## config.mk

```make
export PLATFORM = ihp-sg13g2
export DESIGN_NAME = spi_coeff_loader_flat
export DESIGN_NICKNAME = d
export VERILOG_FILES = /design/src/rtl/fir_engine_pkg.sv /design/src/rtl/spi_coeff_loader_if.sv /design/src/rtl/bit_sync.sv /design/src/rtl/spi_coeff_loader.sv /design/src/flat_wrapper.sv
export SDC_FILE = /design/constraint.sdc
export NUM_CORES = 1
export LEC_CHECK = 0
export BUFFER_PORTS_ARGS = -buffer_cell sg13g2_buf_2
export CAP_MARGIN = 20
export CORE_ASPECT_RATIO = 0.8
export CORE_MARGIN = 22
export CORE_UTILIZATION = 30
export CTS_CLUSTER_DIAMETER = 120
export DETAILED_ROUTE_END_ITERATION = 12
export PLACE_DENSITY = 0.53
export REMOVE_ABC_BUFFERS = 1
export SETUP_SLACK_MARGIN = 0.2
export SYNTH_ARGS = -nofsm -noshare
export SYNTH_HDL_FRONTEND = slang
export SYNTH_SLANG_ARGS = --single-unit
```

## constraint.sdc

```tcl
create_clock -name clk -period 1.7 [get_ports clk]
set_input_delay 0 -clock clk [delete_from_list [all_inputs] [get_ports clk]]
set_output_delay 0 -clock clk [all_outputs]
set_load 0.005 [all_outputs]
```

## src/rtl/fir_engine_pkg.sv

```systemverilog
// Shared types and default sizing for the FIR coefficient path.
package fir_engine_pkg;

    localparam int DefNTaps     = 13;
    localparam int DefDataWidth = 8;
    localparam int TapIdxWidth  = $clog2(DefNTaps);

    typedef enum logic [1:0] {
        IDLE  = 2'd0,
        SHIFT = 2'd1,
        FULL  = 2'd2
    } load_state_e;

endpackage

```

## src/rtl/spi_coeff_loader_if.sv

```systemverilog
// SPI pins from the host plus the coefficient write port towards the bank.
interface spi_coeff_loader_if import fir_engine_pkg::*; #(
    parameter int NTaps     = DefNTaps,
    parameter int DataWidth = DefDataWidth
) ();

    localparam int TapW = $clog2(NTaps);

    logic                 spiClk;
    logic                 mosi;
    logic                 cs;
    logic                 wrEn;
    logic [TapW-1:0]      wrAddr;
    logic [DataWidth-1:0] wrData;
    logic                 loadDone;
    logic                 busy;
    logic                 overrun;

    modport slave (
        input  spiClk, mosi, cs,
        output wrEn, wrAddr, wrData, loadDone, busy, overrun
    );

    modport master (
        output spiClk, mosi, cs,
        input  wrEn, wrAddr, wrData, loadDone, busy, overrun
    );

endinterface

```

## src/rtl/bit_sync.sv

```systemverilog
// N-flop synchroniser for a single asynchronous bit, with selectable reset value.
module bit_sync #(
    parameter int   N      = 2,
    parameter logic RstVal = 1'b0
) (
    input  logic clk,
    input  logic reset,
    input  logic d,
    output logic q
);

    logic [N-1:0] stages;

    // shift the raw input through the flop chain
    always_ff @(posedge clk or posedge reset) begin
        if (reset) begin
            stages <= {N{RstVal}};
        end else begin
            stages <= {stages[N-2:0], d};
        end
    end

    assign q = stages[N-1];

endmodule

```

## src/rtl/spi_coeff_loader.sv

```systemverilog
// SPI slave that deserialises MSB-first coefficient words and writes them,
// one strobe per tap, into the FIR coefficient bank.
//
// state | meaning
// IDLE  | no frame open, waiting for cs to fall
// SHIFT | frame open, collecting bits and writing completed words
// FULL  | all taps written; further spiClk edges only flag overrun
module spi_coeff_loader import fir_engine_pkg::*; #(
    parameter int NTaps     = DefNTaps,
    parameter int DataWidth = DefDataWidth
) (
    input logic                clk,
    input logic                reset,
    spi_coeff_loader_if.slave  bus
);

    localparam int TapW = $clog2(NTaps);
    localparam int CntW = $clog2(DataWidth);
    localparam logic [TapW-1:0] LastTap = TapW'(NTaps - 1);
    localparam logic [CntW-1:0] LastBit = CntW'(DataWidth - 1);

    logic sclk_s, sclk_d, cs_s, cs_d, mosi_s;
    logic sclk_rise, cs_rise, cs_fall;

    load_state_e state, state_next;
    logic frame_start, shift_en, write_word, overrun_set;

    logic [CntW-1:0]      bit_cnt;
    logic [TapW-1:0]      tap_idx;
    logic [DataWidth-1:0] shreg;
    logic                 word_ready;

    logic                 wr_en, load_done, busy_q, overrun_q;
    logic [TapW-1:0]      wr_addr;
    logic [DataWidth-1:0] wr_data;

    bit_sync #(.N(2), .RstVal(1'b0)) u_sync_sclk (.clk(clk), .reset(reset), .d(bus.spiClk), .q(sclk_s));
    bit_sync #(.N(2), .RstVal(1'b1)) u_sync_cs   (.clk(clk), .reset(reset), .d(bus.cs),     .q(cs_s));
    bit_sync #(.N(2), .RstVal(1'b0)) u_sync_mosi (.clk(clk), .reset(reset), .d(bus.mosi),   .q(mosi_s));

    // delay flops for edge detection; mosi needs none since it is sampled with sclk_s
    always_ff @(posedge clk or posedge reset) begin
        if (reset) begin
            sclk_d <= 1'b0;
            cs_d   <= 1'b1;
        end else begin
            sclk_d <= sclk_s;
            cs_d   <= cs_s;
        end
    end

    assign sclk_rise = sclk_s & ~sclk_d;
    assign cs_rise   = cs_s & ~cs_d;
    assign cs_fall   = ~cs_s & cs_d;

    // state register
    always_ff @(posedge clk or posedge reset) begin
        if (reset) begin
            state <= IDLE;
        end else begin
            state <= state_next;
        end
    end

    // next state and datapath controls; a cs rise always takes priority over data
    always_comb begin
        state_next  = state;
        frame_start = 1'b0;
        shift_en    = 1'b0;
        write_word  = 1'b0;
        overrun_set = 1'b0;
        unique case (state)
            IDLE: begin
                if (cs_fall) begin
                    state_next  = SHIFT;
                    frame_start = 1'b1;
                end
            end
            SHIFT: begin
                if (cs_rise) begin
                    state_next = IDLE;
                end else begin
                    shift_en = sclk_rise;
                    if (word_ready) begin
                        write_word = 1'b1;
                        if (tap_idx == LastTap) begin
                            state_next = FULL;
                        end
                    end
                end
            end
            FULL: begin
                if (cs_rise) begin
                    state_next = IDLE;
                end else begin
                    overrun_set = sclk_rise;
                end
            end
            default: state_next = IDLE;
        endcase
    end

    // shift register, counters and registered outputs
    always_ff @(posedge clk or posedge reset) begin
        if (reset) begin
            bit_cnt    <= '0;
            tap_idx    <= '0;
            shreg      <= '0;
            word_ready <= 1'b0;
            wr_en      <= 1'b0;
            wr_addr    <= '0;
            wr_data    <= '0;
            load_done  <= 1'b0;
            busy_q     <= 1'b0;
            overrun_q  <= 1'b0;
        end else begin
            wr_en     <= write_word;
            load_done <= wr_en && (wr_addr == LastTap);
            busy_q    <= (state_next != IDLE);
            if (frame_start) begin
                bit_cnt    <= '0;
                tap_idx    <= '0;
                shreg      <= '0;
                word_ready <= 1'b0;
                overrun_q  <= 1'b0;
            end else begin
                word_ready <= 1'b0;
                if (shift_en) begin
                    shreg <= {shreg[DataWidth-2:0], mosi_s};
                    if (bit_cnt == LastBit) begin
                        bit_cnt    <= '0;
                        word_ready <= 1'b1;
                    end else begin
                        bit_cnt <= bit_cnt + 1'b1;
                    end
                end
                if (write_word) begin
                    wr_addr <= tap_idx;
                    wr_data <= shreg;
                    // saturate so the index can never run past the last tap
                    if (tap_idx != LastTap) begin
                        tap_idx <= tap_idx + 1'b1;
                    end
                end
                if (overrun_set) begin
                    overrun_q <= 1'b1;
                end
            end
        end
    end

    assign bus.wrEn     = wr_en;
    assign bus.wrAddr   = wr_addr;
    assign bus.wrData   = wr_data;
    assign bus.loadDone = load_done;
    assign bus.busy     = busy_q;
    assign bus.overrun  = overrun_q;

endmodule

```

## src/flat_wrapper.sv

```systemverilog
// flat-port wrapper written by rule: the top's interface ports become plain ports
module spi_coeff_loader_flat import fir_engine_pkg::*;
#(
    parameter int NTaps     = DefNTaps,
    parameter int DataWidth = DefDataWidth
)
  (clk, reset, bus_spiClk, bus_mosi, bus_cs, bus_wrEn, bus_wrAddr, bus_wrData, bus_loadDone, bus_busy, bus_overrun);
  spi_coeff_loader_if #(.NTaps(NTaps), .DataWidth(DataWidth)) bus_i ();
  input logic clk;
  input logic reset;
  input wire logic [$bits(bus_i.spiClk)-1:0] bus_spiClk;
  input wire logic [$bits(bus_i.mosi)-1:0] bus_mosi;
  input wire logic [$bits(bus_i.cs)-1:0] bus_cs;
  output wire logic [$bits(bus_i.wrEn)-1:0] bus_wrEn;
  output wire logic [$bits(bus_i.wrAddr)-1:0] bus_wrAddr;
  output wire logic [$bits(bus_i.wrData)-1:0] bus_wrData;
  output wire logic [$bits(bus_i.loadDone)-1:0] bus_loadDone;
  output wire logic [$bits(bus_i.busy)-1:0] bus_busy;
  output wire logic [$bits(bus_i.overrun)-1:0] bus_overrun;
  assign bus_i.spiClk = bus_spiClk;
  assign bus_i.mosi = bus_mosi;
  assign bus_i.cs = bus_cs;
  assign bus_wrEn = bus_i.wrEn;
  assign bus_wrAddr = bus_i.wrAddr;
  assign bus_wrData = bus_i.wrData;
  assign bus_loadDone = bus_i.loadDone;
  assign bus_busy = bus_i.busy;
  assign bus_overrun = bus_i.overrun;
  spi_coeff_loader #(.NTaps(NTaps), .DataWidth(DataWidth)) u_core (.clk(clk), .reset(reset), .bus(bus_i));
endmodule
```

## ihp-sg13g2_excerpts/config.mk

```make
# Some lines of ihp-sg13g2/config.mk
# The design's config.mk overrides what is set with ?=.
export DONT_USE_CELLS += \
sg13g2_lgcp_1 \
sg13g2_sighold \
sg13g2_slgcp_1 \
sg13g2_dfrbp_2
export IO_PLACER_V ?= Metal2
export IO_PLACER_H ?= Metal3
export CORE_MARGIN ?= 17.5
export PLACE_DENSITY ?= 0.65
export MIN_ROUTING_LAYER    ?= Metal2
export MAX_ROUTING_LAYER    ?= Metal5
```

## ihp-sg13g2_excerpts/tech.lef

```lef
# Some lines of ihp-sg13g2/lef/sg13g2_tech.lef
LAYER Metal2
  TYPE ROUTING ;
  DIRECTION VERTICAL ;
  PITCH 0.48 ;
  WIDTH 0.20 ;
END Metal2
LAYER Metal3
  TYPE ROUTING ;
  DIRECTION HORIZONTAL ;
  PITCH 0.42 ;
  WIDTH 0.20 ;
END Metal3
LAYER Metal4
  TYPE ROUTING ;
  DIRECTION VERTICAL ;
  PITCH 0.48 ;
  WIDTH 0.20 ;
END Metal4
LAYER Metal5
  TYPE ROUTING ;
  DIRECTION HORIZONTAL ;
  PITCH 0.42 ;
  WIDTH 0.20 ;
END Metal5
# Some lines of ihp-sg13g2/lef/sg13g2_stdcell.lef
SITE CoreSite
  CLASS CORE ;
  SIZE 0.48 BY 3.78 ;
END CoreSite
```

## ihp-sg13g2_excerpts/setRC.tcl

```tcl
# Some lines of ihp-sg13g2/setRC.tcl
# kohm/um and pF/um, for estimates until the routed wires are extracted.
set_layer_rc -layer Metal2 -resistance 2.53519E-03 -capacitance 1.69121E-04
set_layer_rc -layer Metal3 -resistance 1.54329E-03 -capacitance 1.82832E-04
set_layer_rc -layer Metal4 -resistance 6.31424E-04 -capacitance 1.66454E-04
set_layer_rc -layer Metal5 -resistance 6.84051E-04 -capacitance 8.57431E-05
set_wire_rc -signal -resistance 2.07259E-03 -capacitance 1.73072E-04
set_wire_rc -clock -resistance 2.48603E-03 -capacitance 1.44812E-04
```

## ihp-sg13g2_excerpts/cells.lib

```liberty
/* An excerpt, not the whole library; the values are those that the flow read. Cells: for some kinds
   of gate, the type with the most instances after synthesis of run 1. It also covers part of the
   worst setup path after synthesis of run 1. Delay tables are given for some arcs of that path, cut
   to the rows and columns near its slews and loads. Where several tables fit an arc's edges, the
   slowest sets its delay; tables that set no delay on this path are left out. Other cells,
   attributes and tables are omitted. */
/* ihp-sg13g2/lib/sg13g2_stdcell_typ_1p20V_25C.lib */
library (sg13g2_stdcell_typ_1p20V_25C) {
  delay_model : table_lookup;
  capacitive_load_unit (1,pf);
  leakage_power_unit : "1pW";
  time_unit : "1ns";
  voltage_unit : "1V";
  nom_temperature : 25;
  nom_voltage : 1.2;
  operating_conditions (sg13g2_stdcell_typ_1p20V_25C) {
    process : 1;
    temperature : 25;
    voltage : 1.2;
  }
  lu_table_template (TIMING_DELAY_7x7ds1) {
    variable_1 : input_net_transition;
    variable_2 : total_output_net_capacitance;
  }
  cell (sg13g2_buf_8) {
    area : 23.5872;
    pin (X) {
      direction : "output";
      function : "A";
      timing () {
        related_pin : "A";
        timing_sense : positive_unate;
        timing_type : combinational;
        cell_rise (TIMING_DELAY_7x7ds1) {
          index_1 ("0.0186, 0.0966, 0.174");
          index_2 ("0.001, 0.1872");
          values ( \
            "0.0558704, 0.128711", \
            "0.0936785, 0.167695", \
            "0.118276, 0.194256" \
          );
        }
      }
    }
    pin (A) {
      direction : "input";
      capacitance : 0.00856578;
    }
  }
  cell (sg13g2_dfrbpq_1) {
    area : 48.9888;
    cell_leakage_power : 510.516;
    pin (Q) {
      direction : "output";
      function : "IQ";
      timing () {
        related_pin : "CLK";
        timing_sense : non_unate;
        timing_type : rising_edge;
        cell_rise (TIMING_DELAY_7x7ds1) {
          index_1 ("0.0186, 0.0966");
          index_2 ("0.001, 0.0234");
          values ( \
            "0.156312, 0.221556", \
            "0.193883, 0.259702" \
          );
        }
      }
    }
    pin (CLK) {
      direction : "input";
      capacitance : 0.00276968;
    }
    pin (D) {
      direction : "input";
      capacitance : 0.00141962;
    }
    pin (RESET_B) {
      direction : "input";
      capacitance : 0.00508666;
    }
    ff (IQ,IQN) {
      clear : "RESET_B'";
      clocked_on : "CLK";
      next_state : "D";
    }
  }
  cell (sg13g2_mux2_1) {
    area : 18.144;
    pin (X) {
      direction : "output";
      function : "(!S*A0)+(S*A1)";
      timing () {
        related_pin : "S";
        timing_sense : negative_unate;
        timing_type : combinational;
        when : "(A0 * !A1)";
        cell_fall (TIMING_DELAY_7x7ds1) {
          index_1 ("0.0186, 0.0966");
          index_2 ("0.001, 0.0234");
          values ( \
            "0.138607, 0.204684", \
            "0.171992, 0.237997" \
          );
        }
      }
    }
    pin (A0) {
      direction : "input";
      capacitance : 0.00278055;
    }
    pin (A1) {
      direction : "input";
      capacitance : 0.00288461;
    }
    pin (S) {
      direction : "input";
      capacitance : 0.00505031;
    }
  }
  cell (sg13g2_nand2_1) {
    area : 7.2576;
    cell_leakage_power : 81.2456;
    pin (Y) {
      direction : "output";
      function : "!(A*B)";
    }
    pin (A) {
      direction : "input";
      capacitance : 0.00288593;
    }
    pin (B) {
      direction : "input";
      capacitance : 0.00297812;
    }
  }
  cell (sg13g2_nand3b_1) {
    area : 12.7008;
    pin (Y) {
      direction : "output";
      function : "!(!A_N*B*C)";
      timing () {
        related_pin : "B";
        timing_sense : negative_unate;
        timing_type : combinational;
        cell_fall (TIMING_DELAY_7x7ds1) {
          index_1 ("0.0186, 0.0966");
          index_2 ("0.001, 0.0234, 0.039");
          values ( \
            "0.0562315, 0.19242, 0.285745", \
            "0.0810279, 0.225939, 0.319727" \
          );
        }
      }
    }
    pin (A_N) {
      direction : "input";
      capacitance : 0.00222256;
    }
    pin (B) {
      direction : "input";
      capacitance : 0.00297309;
    }
    pin (C) {
      direction : "input";
      capacitance : 0.00298984;
    }
  }
  cell (sg13g2_nor2_2) {
    area : 10.8864;
    pin (Y) {
      direction : "output";
      function : "!(A+B)";
      timing () {
        related_pin : "B";
        timing_sense : negative_unate;
        timing_type : combinational;
        cell_rise (TIMING_DELAY_7x7ds1) {
          index_1 ("0.0966, 0.174");
          index_2 ("0.0234, 0.039");
          values ( \
            "0.133242, 0.179925", \
            "0.161613, 0.212425" \
          );
        }
      }
    }
    pin (A) {
      direction : "input";
      capacitance : 0.00580332;
    }
    pin (B) {
      direction : "input";
      capacitance : 0.00560432;
    }
  }
  cell (sg13g2_o21ai_1) {
    area : 9.072;
    cell_leakage_power : 126.64;
    pin (Y) {
      direction : "output";
      function : "!((A1+A2)*B1)";
    }
    pin (A1) {
      direction : "input";
      capacitance : 0.00337155;
    }
    pin (A2) {
      direction : "input";
      capacitance : 0.0033406;
    }
    pin (B1) {
      direction : "input";
      capacitance : 0.00320963;
    }
  }
}
```

-- After elaboration in Yosys (flattened, before gate mapping)
Cells that the tools add are included.
- register bits: 42
- bits of input ports: 5
- $add $sub $neg: 2
- equal/unequal tests: 6
- multiplexer cells: 27
- bitwise operators: 7
- reduce and logical (&&, ||, !) cells: 9
- operator list (cell ; number):
    two-way mux 8 bit ; 2
    two-way mux 1 bit ; 13
    two-way mux 4 bit ; 3
    two-way mux 2 bit ; 5
    nonzero test 2 bit ; 5
    two-way mux 3 bit ; 3
    equality test 4 bit (second input constant) ; 2
    case mux 2 bit (3 select lines) ; 1
    adder 4 x 1 -> 4 bit (second input constant) ; 1
    != test 4 bit (second input constant) ; 1
    NOT 1 bit ; 4
    AND reduction 2 bit ; 2
    adder 3 x 1 -> 3 bit (second input constant) ; 1
    bitwise AND 1 bit ; 3
    equality test 3 bit (second input constant) ; 1
    equality test 2 x 1 -> 1 bit (second input constant) ; 1
    equality test 2 bit (second input constant) ; 1
    zero test 2 bit ; 1
    logical AND 1 bit ; 1

-- Logic depth before layout (Yosys ltp)
Gate-level depths: netlist of run 1.
- depth after elaboration: 6
- depth in mapped cells: 6
- depth with buffers taken out: 4

-- Cells and area by module
Synthesis of run 1 repeated with hierarchy kept, for this count alone.
- cells, all modules: 140
- area, all modules: 3236.9 µm²
- modules (own cells, without submodules) (module ; times used ; cells each ; area an instance (µm²)):
    spi_coeff_loader ; 1 ; 129 ; 2906.7
    bit_sync (u_core.u_sync_mosi ...) ; 2 ; 3 ; 105.2
    bit_sync (u_core.u_sync_cs) ; 1 ; 5 ; 119.8

-- Worst setup path after synthesis of run 1
OpenSTA, ideal clock, no wires.
- path type: flip-flop to flip-flop
- start: register u_core.state[0]
- end: register u_core.wr_addr[0] (netlist: u_core.bus.wrAddr[0])
- library setup time: 0.122 ns
- arrival: 0.864 ns
- data required time: 1.578 ns
- path slack: 0.714 ns
- cell stages (with the launch flop): 6
- buffers on the path: 2
- period minus slack after synthesis: 0.986 ns
- path through: dfrbpq_1 -> buf_8 -> nand3b_1 -> nor2_2 -> buf_8 -> mux2_1
- elaborated cells between the ends (all ways): 6
- RTL lines (item ; RTL line ; source):
    start, declared ; spi_coeff_loader.sv:25 ; load_state_e state, state_next;
    start signal, assigned ; spi_coeff_loader.sv:61 ; state <= state_next;
    equality test 2 x 1 -> 1 bit ; spi_coeff_loader.sv:72 ; unique case (state)
    two-way mux 1 bit ; spi_coeff_loader.sv:72 ;
    via u_core.write_word ; spi_coeff_loader.sv:26 ; logic frame_start, shift_en, write_word, overrun_set;
    AND reduction 2 bit (no source line) ; - ;
    end signal, assigned ; spi_coeff_loader.sv:138 ; wr_addr <= tap_idx;
    end, declared ; spi_coeff_loader.sv:34 ; logic [TapW-1:0] wr_addr;
The timed path passes the listed nets, and every way through them passes these cells.
A chain may end at the register's enable or synchronous reset.

-- Final worst setup path of run 1
- start: register u_core.word_ready
- end: register u_core.wr_addr[1] (netlist: u_core.bus.wrAddr[1])
- word-level cells in the longest chain between the ends: 4
- RTL lines (item ; RTL line ; source):
    start, declared ; spi_coeff_loader.sv:31 ; logic word_ready;
    start signal, assigned ; spi_coeff_loader.sv:109 ; word_ready <= 1'b0;
    start signal, assigned ; spi_coeff_loader.sv:124 ; word_ready <= 1'b0;
    start signal, assigned ; spi_coeff_loader.sv:127 ; word_ready <= 1'b0;
    two-way mux 1 bit ; spi_coeff_loader.sv:84 ; if (word_ready) begin
    two-way mux 1 bit ; spi_coeff_loader.sv:80 ; if (cs_rise) begin
    two-way mux 1 bit ; spi_coeff_loader.sv:72 ;
    AND reduction 2 bit (no source line) ; - ;
No other way between the ends.

-- Use of the excerpt's cells after synthesis of run 1
- instances and area (library cell ; number ; area of all instances (µm²)):
    dfrbpq_1 ; 42 ; 2057.5
    nand2_1 ; 21 ; 152.4
    o21ai_1 ; 12 ; 108.9
    mux2_1 ; 10 ; 181.4
    buf_8 ; 3 ; 70.8
    nand3b_1 ; 1 ; 12.7
    nor2_2 ; 1 ; 10.9
    other types (20) ; 47 ; 495.3
    total ; 137 ; 3089.9

-- Worst setup path after synthesis of run 1, arc by arc
OpenSTA, ideal clock, no wires.
- path type: flip-flop to flip-flop
- clock arrival at the launching flip-flop: 0.0000 ns
- arc by arc (library cell ; arc ; edges ; input slew (ns) ; load (pF) ; arc delay (ns) ; output arrival (ns)):
    dfrbpq_1 ; CLK to Q ; rise to rise ; 0.0000 ; 0.0087 ; 0.1698 ; 0.1698
    buf_8 ; A to X ; rise to rise ; 0.0467 ; 0.0270 ; 0.0797 ; 0.2495
    nand3b_1 ; B to Y ; rise to fall ; 0.0281 ; 0.0170 ; 0.1573 ; 0.4068
    nor2_2 ; B to Y ; fall to rise ; 0.1642 ; 0.0291 ; 0.1764 ; 0.5832
    buf_8 ; A to X ; rise to rise ; 0.1552 ; 0.0473 ; 0.1310 ; 0.7142
    mux2_1 ; S to X ; rise to fall ; 0.0424 ; 0.0014 ; 0.1501 ; 0.8643
- arrival: 0.8643 ns
- data required time: 1.5782 ns
- path slack: 0.7139 ns

==> impl_metrics.json, run 1 <==
{
  "status": "finished clean",
  "ant_nets": 0,
  "place_congestion": 0.484,
  "vias": 1074,
  "cts_buffers": 9,
  "nFillCells": 635,
  "antenna_found_initial": 0,
  "slew_violations": 0,
  "drtIter0Drc": 60,
  "whs_ns": 0.0355,
  "cts_max_level": 3,
  "synthToLayoutAreaGrowth_pct": 13.5,
  "stdcell_area_mm2": 0.00351,
  "cp_cell_sequence": "nand3b_1 -> nor2_2 -> buf_1 -> mux2_2",
  "period_share_pct": 72.4,
  "leakage_nw": 409,
  "dpl.hpwl_um": 3380,
  "core-area_mm2": 0.00985,
  "cpPeakStageDelay_ns": 0.25,
  "port_buffers": 20,
  "layout_min_cycle_time_ns": 1.23,
  "hold_violations": 0,
  "yosys.cell_count.top_type": "dfrbpq_1",
  "synth_top_cell_by_area": "dfrbpq_1",
  "ioPinCount": 21,
  "drive_gt1_share_pct": 20.0,
  "clock-sinks": 42,
  "worst-path-buf-inv": 1,
  "ys_top_cells_by_area": "dfrbpq_1 67%, mux2_1 5.9%, nand2_1 4.9%",
  "cts_resized": 0,
  "start_util_pct": 31.4,
  "syn_inst": 137,
  "cts_root_buf": "buf_4",
  "clk_latency_ns": 0.23,
  "dp.cells": 167,
  "path_clk_slew_ns": 0.05,
  "ys_types": 27,
  "fmax_ghz": 0.813,
  "synth_top_area_share_pct": 66.6,
  "fin_ws_ns": 0.470,
  "drc_errors": 0,
  "grt.total_usage_pct": 3.27,
  "critPathKind": "flip-flop to flip-flop",
  "relSlewSlack_pct": 75.8,
  "placementRows": 23,
  "grt_pass1_wl_um": 7370,
  "synth-seq-cells": 42,
  "instances_no_fill": 185,
  "crit_family": "simple AND/OR/NAND/NOR gates",
  "num_tap_cells": 0,
  "nets": 186,
  "fin_skew_ns": 0.00653,
  "dieArea_mm2": 0.0212,
  "drt-pass1-iter-count": 4,
  "hold_class": "primary input to async pin",
  "pre_cts_ws_ns": 0.466,
  "powerDensity_mw_per_mm2": 551,
  "die_h_um": 135,
  "end_kind": "flip-flop",
  "diodes": 0,
  "wl_um": 4630,
  "grt_max_degree": 9,
  "viasPerCell": 5.81,
  "fin_setup_tns_ns": 0,
  "syn-cell-area_mm2": 0.00309,
  "ys_top_cells_by_count": "42 x dfrbpq_1, 21 x nand2_1, 12 x o21ai_1",
  "cts_buffer_depth": 2,
  "crit_fanout": 8,
  "worstMarginPinSlew_ns": 0.607,
  "wl_metal2_um": 2370,
  "wl_metal4_um": 1,
  "cp.required_ns": 1.81,
  "cap_violations": 0,
  "yosysWarningCount": 1,
  "drv_fanout": 0,
  "ys_seq_area_share_pct": 66.6,
  "grt_pass1_vias": 1155,
  "design_power_total_mw": 1.93,
  "start_kind": "flip-flop",
  "setup_viol": 0,
  "irDropWorstVdd_uv": 6570,
  "fin_util_pct": 35.6,
  "rsz0062_at_grt": "no",
  "synth_ff_type": "dfrbpq_1",
  "avgSynthCellArea_um2": 22.6,
  "die_w_um": 157,
  "grt-ovfl-total": 0,
  "cts_tree": "done",
  "postPlaceCellArea_mm2": 0.00329,
  "post_drt_wl_per_cell_um": 25.0,
  "wl_metal3_um": 2260,
  "worst_path_max_delay_cell": "nor2_2",
  "crit_arrival_ns": 1.34
}
## report_power, final
group          internal (mW)  switching [mW]
clock network          0.205           0.221
logic                 0.0377          0.0488
registers               1.40          0.0217
## layout make-up
cell class | count | area, um^2 | area share [%]
clock buffers | 9 | 131 | 3.72
clock inverters | 6 | 32.7 | 0.931
inverters | 7 | 38.1 | 1.09
multi-input cells | 84 | 916 | 26.1
flip-flops and latches | 42 | 2060 | 58.7
repair buffers | 37 | 332 | 9.47
## what timing repair did
action                                 CTS  global route
endpoints found under the hold margin    3             0
setup endpoints to repair                0             0
hold buffers                             3             0
setup buffers                            0             0
## state kept, by name, summed over array words and instances, names as in the netlist
signal / cells
u_core.tap_idx: 4
u_core.bus.wrAddr: 4
u_core.state: 2
u_core.bit_cnt: 3
u_core.bus.wrData: 8
u_core.word_ready: 1
u_core.cs_d: 1
u_core.bus.busy: 1
u_core.bus.overrun: 1
u_core.u_sync_sclk.stages: 2
u_core.sclk_d: 1
u_core.u_sync_cs.stages: 2
u_core.bus.loadDone: 1
u_core.bus.wrEn: 1
u_core.u_sync_mosi.stages: 2
u_core.shreg: 8
## cells in the final DEF (no fill, tap or decap), drive strengths merged
cell type / count
mux2: 13
nor2: 7
or4: 1
inv: 13
a221oi: 1
nor2b: 4
and2: 1
nor4: 3
nand3: 3
buf: 43
and4: 1
o21ai: 12
dfrbpq: 42
a21oi: 2
and3: 1
nand2b: 2
nand2: 21
nand3b: 1
nor3: 4
or3: 1
xnor2: 5
dlygate4sd3: 3
a21o: 1
## metal layers
metal / part of all wire [%] / global-route usage [%] / vias up
Metal1: - / - / 590
Metal2: 51 / 7.43 / 482
Metal3: 49 / 5.83 / 2
Metal4: 0.022 / 0 / 0
Metal5: 0 / 0 / -
## worst register-to-register path: stages (launching register included)
cell and delay [ns]:
dfrbpq_1 0.19, nand3b_1 0.20, nor2_2 0.25, buf_1 0.25, mux2_2 0.22
## final timing paths
path | start | end | slack, ns | depth (start not counted)
max | u_core.word_ready$_DFF_PP0_ | u_core.bus.wrAddr[1]$_DFFE_PP0P_ | 0.47 | 4
min | reset | u_core.u_sync_mosi.stages[0]$_DFF_PP0_ | 0.04 | 2
max reg2reg | u_core.word_ready$_DFF_PP0_ | u_core.bus.wrAddr[1]$_DFFE_PP0P_ | 0.47 | 4
min reg2reg | u_core.u_sync_mosi.stages[0]$_DFF_PP0_ | u_core.u_sync_mosi.stages[1]$_DFF_PP0_ | 0.20 | 0
max in group asynchronous | reset | u_core.bus.wrData[7]$_DFFE_PP0P_ | 1.13 | 4
min in group clk | u_core.u_sync_mosi.stages[0]$_DFF_PP0_ | u_core.u_sync_mosi.stages[1]$_DFF_PP0_ | 0.20 | 0
## cells by family after synthesis
| kind of cell | Yosys count | share of synthesized area [%] |
|---|---|---|
| xor+xnor | 5 | 2.35 |
| compound gates | 16 | 4.99 |
| flops | 42 | 66.6 |
| buf+inv | 11 | 3.76 |
| simple gates | 50 | 14.5 |
| mux | 13 | 7.81 |
Power figures use the tool's default switching activity.
==> run 2, diff against run 1 <==
--- a/config.mk
+++ b/config.mk
@@ -12,7 +12,7 @@
 export CORE_UTILIZATION = 30
 export CTS_CLUSTER_DIAMETER = 120
 export DETAILED_ROUTE_END_ITERATION = 12
-export PLACE_DENSITY = 0.53
+export PLACE_DENSITY = 0.54
 export REMOVE_ABC_BUFFERS = 1
 export SETUP_SLACK_MARGIN = 0.2
 export SYNTH_ARGS = -nofsm -noshare
==> constraint.sdc (replaced) <==
create_clock -name clk -period 1 [get_ports clk]
set_input_delay 0 -clock clk [delete_from_list [all_inputs] [get_ports clk]]
set_output_delay 0 -clock clk [all_outputs]
set_load 0.005 [all_outputs]
==> run 2 against run 1 <==
Net effect:
- sequential cell count did not move
- clock power rose by 70%
- register-to-register slack got worse by 0.40 ns
- largest cell class unchanged
==> impl_metrics.json, run 2 (synthesized netlist as in run 1, its figures left out) <==
{
  "status": "finished clean",
  "irDropWorstVdd_uv": 7610,
  "placementRows": 23,
  "slew_violations": 0,
  "drt-pass1-iter-count": 4,
  "dieArea_mm2": 0.0212,
  "layout_min_cycle_time_ns": 0.931,
  "ant_nets": 0,
  "cts_buffer_depth": 2,
  "diodes": 0,
  "powerDensity_mw_per_mm2": 845,
  "period_share_pct": 93.1,
  "place_congestion": 0.473,
  "cts_max_level": 3,
  "clock-sinks": 42,
  "fin_skew_ns": 0.00455,
  "setup_viol": 0,
  "grt.total_usage_pct": 3.44,
  "worstMarginPinSlew_ns": 0.204,
  "grt_pass1_wl_um": 7820,
  "die_w_um": 157,
  "nets": 215,
  "dpl.hpwl_um": 3530,
  "dp.cells": 174,
  "leakage_nw": 392,
  "path_clk_slew_ns": 0.04,
  "num_tap_cells": 0,
  "layout_common_cells": "35 x dfrbpq_1, 32 x buf_2, 25 x buf_1",
  "core-area_mm2": 0.00985,
  "ioPinCount": 21,
  "antenna_found_initial": 0,
  "instances_no_fill": 214,
  "hold_class": "primary input to async pin",
  "end_kind": "flip-flop",
  "synthToLayoutAreaGrowth_pct": 28.2,
  "cap_violations": 0,
  "start_util_pct": 31.4,
  "crit_arrival_ns": 1.05,
  "hold_violations": 0,
  "wl_metal4_um": 116,
  "vias": 1188,
  "rsz0062_at_grt": "yes",
  "drive_gt1_share_pct": 40.7,
  "grt-ovfl-total": 0,
  "cts_root_buf": "buf_4",
  "crit_fanout": 5,
  "drtIter0Drc": 45,
  "drv_fanout": 0,
  "fmax_ghz": 1.07,
  "start_kind": "flip-flop",
  "layout_commonest_cell": "dfrbpq_1",
  "port_buffers": 20,
  "wl_metal2_um": 2680,
  "grt_pass1_vias": 1259,
  "drc_errors": 0,
  "critPathKind": "flip-flop to flip-flop",
  "wl_um": 5060,
  "grt_max_degree": 9,
  "cts_tree": "done",
  "cts_buffers": 9,
  "postPlaceCellArea_mm2": 0.00336,
  "cp.required_ns": 1.12,
  "wl_metal3_um": 2270,
  "stdcell_area_mm2": 0.00396,
  "die_h_um": 135,
  "viasPerCell": 5.55,
  "clk_latency_ns": 0.23,
  "post_drt_wl_per_cell_um": 23.7,
  "relSlewSlack_pct": 91.9
}
## run 2: cell types whose count changed in the layout (fill, tap and decap cells not counted), sizes merged
| cell | delta |
|---|---|
| buf | +29 |
## run 2: final cells by class
cell class              count  area (um^2)
inverters                   7         45.4
clock buffers               9          131
flip-flops and latches     42         2070
clock inverters             6         32.7
repair buffers             66          662
multi-input cells          84         1020
fillers                   591         5890
## run 2: report_power, final
| part | switching (mW) | internal (mW) | total (mW) |
|---|---|---|---|
| sequential | 0.0429 | 2.38 | 2.42 |
| clock | 0.376 | 0.348 | 0.724 |
| combinational | 0.100 | 0.0992 | 0.199 |
| total | 0.519 | 2.83 | 3.35 |
## run 2: worst max-delay path: stages (launching register included)
cell and delay [ns]:
dfrbpq_2 0.20, nand3b_1 0.15, nor2_2 0.16, buf_1 0.11
xnor2_1 0.08, and3_1 0.11
## run 2: final timing paths
kind / start / to / slack [ns] / cells past startpoint
worst min-delay path: reset / u_core.shreg[6]$_DFFE_PP0P_ / 0.05 / 2
worst min register to register: u_core.u_sync_mosi.stages[0]$_DFF_PP0_ / u_core.u_sync_mosi.stages[1]$_DFF_PP0_ / 0.20 / 0
worst max-delay path: u_core.state[1]$_DFF_PP0_ / u_core.tap_idx[0]$_DFFE_PP0P_ / 0.07 / 5
max in group asynchronous: reset / u_core.u_sync_sclk.stages[1]$_DFF_PP0_ / 0.60 / 4
worst max register to register: u_core.state[1]$_DFF_PP0_ / u_core.tap_idx[0]$_DFFE_PP0P_ / 0.07 / 5
min in group clk: u_core.u_sync_mosi.stages[0]$_DFF_PP0_ / u_core.u_sync_mosi.stages[1]$_DFF_PP0_ / 0.20 / 0
## run 2: timing repair
| item | 4_1_cts | 5_1_grt |
|---|---|---|
| setup buffers | 13 | 9 |
| endpoints found under the hold margin | 3 | 0 |
| pin swaps | 12 | 15 |
| gates resized for setup | 30 | 23 |
| endpoints found under the setup margin | 31 | 32 |
| hold buffers | 3 | 0 |
## run 2: per-layer routing
metal   vias up  part of all wire [%]  track usage [%]
Metal1      650                     -                -
Metal3       18                    45             5.90
Metal5        -                     0                0
Metal2      520                    53             8.09
Metal4        0                   2.3                0
## run 2: per-stage QoR
step	total power, mW	setup WS, ns	utilization, %	hold WS [ns]	TNS, ns
floorplan	2.53	-0.113	-	0.0322	-0.888
global placement	2.58	0.0598	34.1	0.0908	0
detailed placement	2.58	0.0109	34.1	0.0914	0
CTS	3.35	0.0935	38.7	0.0545	0
global route	3.47	0.0309	40.2	0.0652	0
finish	3.35	0.0692	40.2	0.0489	0
==> run 3, diff against run 2 <==
--- a/config.mk
+++ b/config.mk
@@ -9,10 +9,10 @@
 export CAP_MARGIN = 20
 export CORE_ASPECT_RATIO = 0.8
 export CORE_MARGIN = 22
-export CORE_UTILIZATION = 30
+export CORE_UTILIZATION = 50
 export CTS_CLUSTER_DIAMETER = 120
 export DETAILED_ROUTE_END_ITERATION = 12
-export PLACE_DENSITY = 0.54
+export PLACE_DENSITY = 0.86
 export REMOVE_ABC_BUFFERS = 1
 export SETUP_SLACK_MARGIN = 0.2
 export SYNTH_ARGS = -nofsm -noshare
==> run 3 against run 2 <==
Net effect:
- final area fell by 3.0%
- clock skew rose by 0.0018 ns
- first-iteration DRC count rose by 36%
- combinational power fell by 10%
- clock power rose by 1%
- critical path type unchanged
==> impl_metrics.json, run 3 (synthesized netlist as in run 1, its figures left out) <==
{
  "status": "finished clean",
  "grt_pass1_vias": 1214,
  "num_tap_cells": 0,
  "clk_latency_ns": 0.23,
  "diodes": 0,
  "nFillCells": 267,
  "fin_util_pct": 64.6,
  "reg2reg_setup_slack_ns": 0.08,
  "powerDensity_mw_per_mm2": 867,
  "irDropWorstVdd_uv": 7180,
  "place_congestion": 0.513,
  "synthToLayoutAreaGrowth_pct": 24.3,
  "pre_cts_ws_ns": -0.0338,
  "die_h_um": 114,
  "cap_violations": 0,
  "rr_worst_depth": 5,
  "rsz0062_at_grt": "yes",
  "fin_ws_ns": 0.0816,
  "antenna_found_initial": 0,
  "worstMarginPinSlew_ns": 0.229,
  "cts_buffers": 9,
  "dpl.hpwl_um": 3440,
  "clock-sinks": 42,
  "drv_fanout": 0,
  "path_clk_slew_ns": 0.05,
  "cts_root_buf": "buf_4",
  "setup_viol": 0,
  "cp_cell_sequence": "nand3b_1 -> nor2_2 -> buf_8 -> buf_16 -> mux2_2",
  "grt_max_degree": 9,
  "fin_skew_ns": 0.00637,
  "critPathKind": "flip-flop to flip-flop",
  "cts_tree": "done",
  "dieArea_mm2": 0.0151,
  "crit_path_end": "u_core.bus.wrAddr[1]$_DFFE_PP0P_",
  "start_kind": "flip-flop",
  "post_drt_wl_per_cell_um": 26.1,
  "grt.total_usage_pct": 4.93,
  "viasPerCell": 5.93,
  "start_util_pct": 52.0,
  "crit_arrival_ns": 1.03,
  "r2r-start": "u_core.state[1]$_DFF_PP0_",
  "drt-pass1-iter-count": 4,
  "cts_buffer_depth": 2,
  "placementRows": 18,
  "hold_violations": 0,
  "core-area_mm2": 0.00594,
  "slew_violations": 0,
  "leakage_nw": 161,
  "rr_endpoint": "u_core.bus.wrAddr[1]$_DFFE_PP0P_",
  "relSlewSlack_pct": 90.9,
  "cpPeakStageDelay_ns": 0.21,
  "crit_fanout": 8,
  "layout_min_cycle_time_ns": 0.918,
  "worst_path_max_delay_cell": "dfrbpq_2",
  "startpoint": "u_core.state[1]$_DFF_PP0_",
  "hold_class": "primary input to async pin",
  "grt-ovfl-total": 0,
  "drc_errors": 0,
  "ant_nets": 0,
  "layout_commonest_cell": "dfrbpq_1",
  "grt_pass1_wl_um": 7960,
  "nets": 202,
  "period_share_pct": 91.8,
  "vias": 1192,
  "layout_common_cells": "37 x dfrbpq_1, 31 x buf_2, 16 x nand2_1",
  "end_kind": "flip-flop",
  "die_w_um": 132,
  "fmax_ghz": 1.09,
  "drive_gt1_share_pct": 36.3,
  "cp.required_ns": 1.11,
  "wl_um": 5240,
  "cts_max_level": 3,
  "ioPinCount": 21,
  "port_buffers": 20,
  "drtIter0Drc": 61
}
==> run 3: changes by cell type in the layout (fill, tap and decap cells not counted), sizes merged <==
cell / change
buf: -13
==> run 3: cell type report <==
cell class              instances  area (um^2)  share of cell area, %
flip-flops and latches         42         2070                   53.8
multi-input cells              84          982                   25.6
clock buffers                   9          131                   3.40
clock inverters                 6         32.7                  0.850
inverters                       7         41.7                   1.09
repair buffers                 53          588                   15.3
==> run 3: what timing repair did <==
item                                    4_1_cts  5_1_grt
setup buffers                                 9        4
endpoints found under the hold margin         3        0
hold buffers                                  3        0
gates cloned                                  0        0
gates resized for setup                      16       22
pin swaps                                     5        9
endpoints found under the setup margin       30       31
==> run 3: power breakdown <==
part	switching [mW]	internal (mW)
combinational	0.0936	0.0849
clock	0.385	0.349
sequential	0.0423	2.38
total	0.521	2.81
==> run 3: worst min-delay path by stage <==
| stage | end | slack (ns) |
|---|---|---|
| global placement | u_core.u_sync_mosi.stages[0]$_DFF_PP0_ | 0.09 |
| finish | u_core.tap_idx[1]$_DFFE_PP0P_ | 0.13 |
| floorplan | u_core.u_sync_mosi.stages[0]$_DFF_PP0_ | 0.03 |
| detailed placement | u_core.u_sync_mosi.stages[0]$_DFF_PP0_ | 0.09 |
| CTS | u_core.u_sync_mosi.stages[0]$_DFF_PP0_ | 0.11 |
| global route | u_core.tap_idx[1]$_DFFE_PP0P_ | 0.14 |
==> run 3: stage by stage <==
stage | instance area, um^2 | total power, mW | TNS [ns] | cells | hold WS (ns)
detailed placement | 3340 | 2.59 | -0.0523 | 170 | 0.0915
finish | 3840 | 3.33 | 0 | 201 | 0.128
floorplan | 3010 | 2.53 | -0.888 | 133 | 0.0322
global placement | 3340 | 2.57 | 0 | 170 | 0.0913
CTS | 3690 | 3.33 | 0 | 197 | 0.114
global route | 3840 | 3.44 | 0 | 201 | 0.139
==> run 3: per-layer routing <==
metal	up-vias	global-route usage, %	wire [um]	part of all wire, %
Metal3	32	7.08	1980	38
Metal5	-	0	0	0
Metal1	621	-	-	-
Metal2	539	13.4	3060	58
Metal4	0	0.195	206	3.9
==> run 3: worst max-delay path: cells and delay by family (launching register included) <==
kind,cells,cell delay (ns)
buffers and inverters,2,0.17
muxes,1,0.17
and+or+nand+nor,2,0.24
DFF,1,0.21
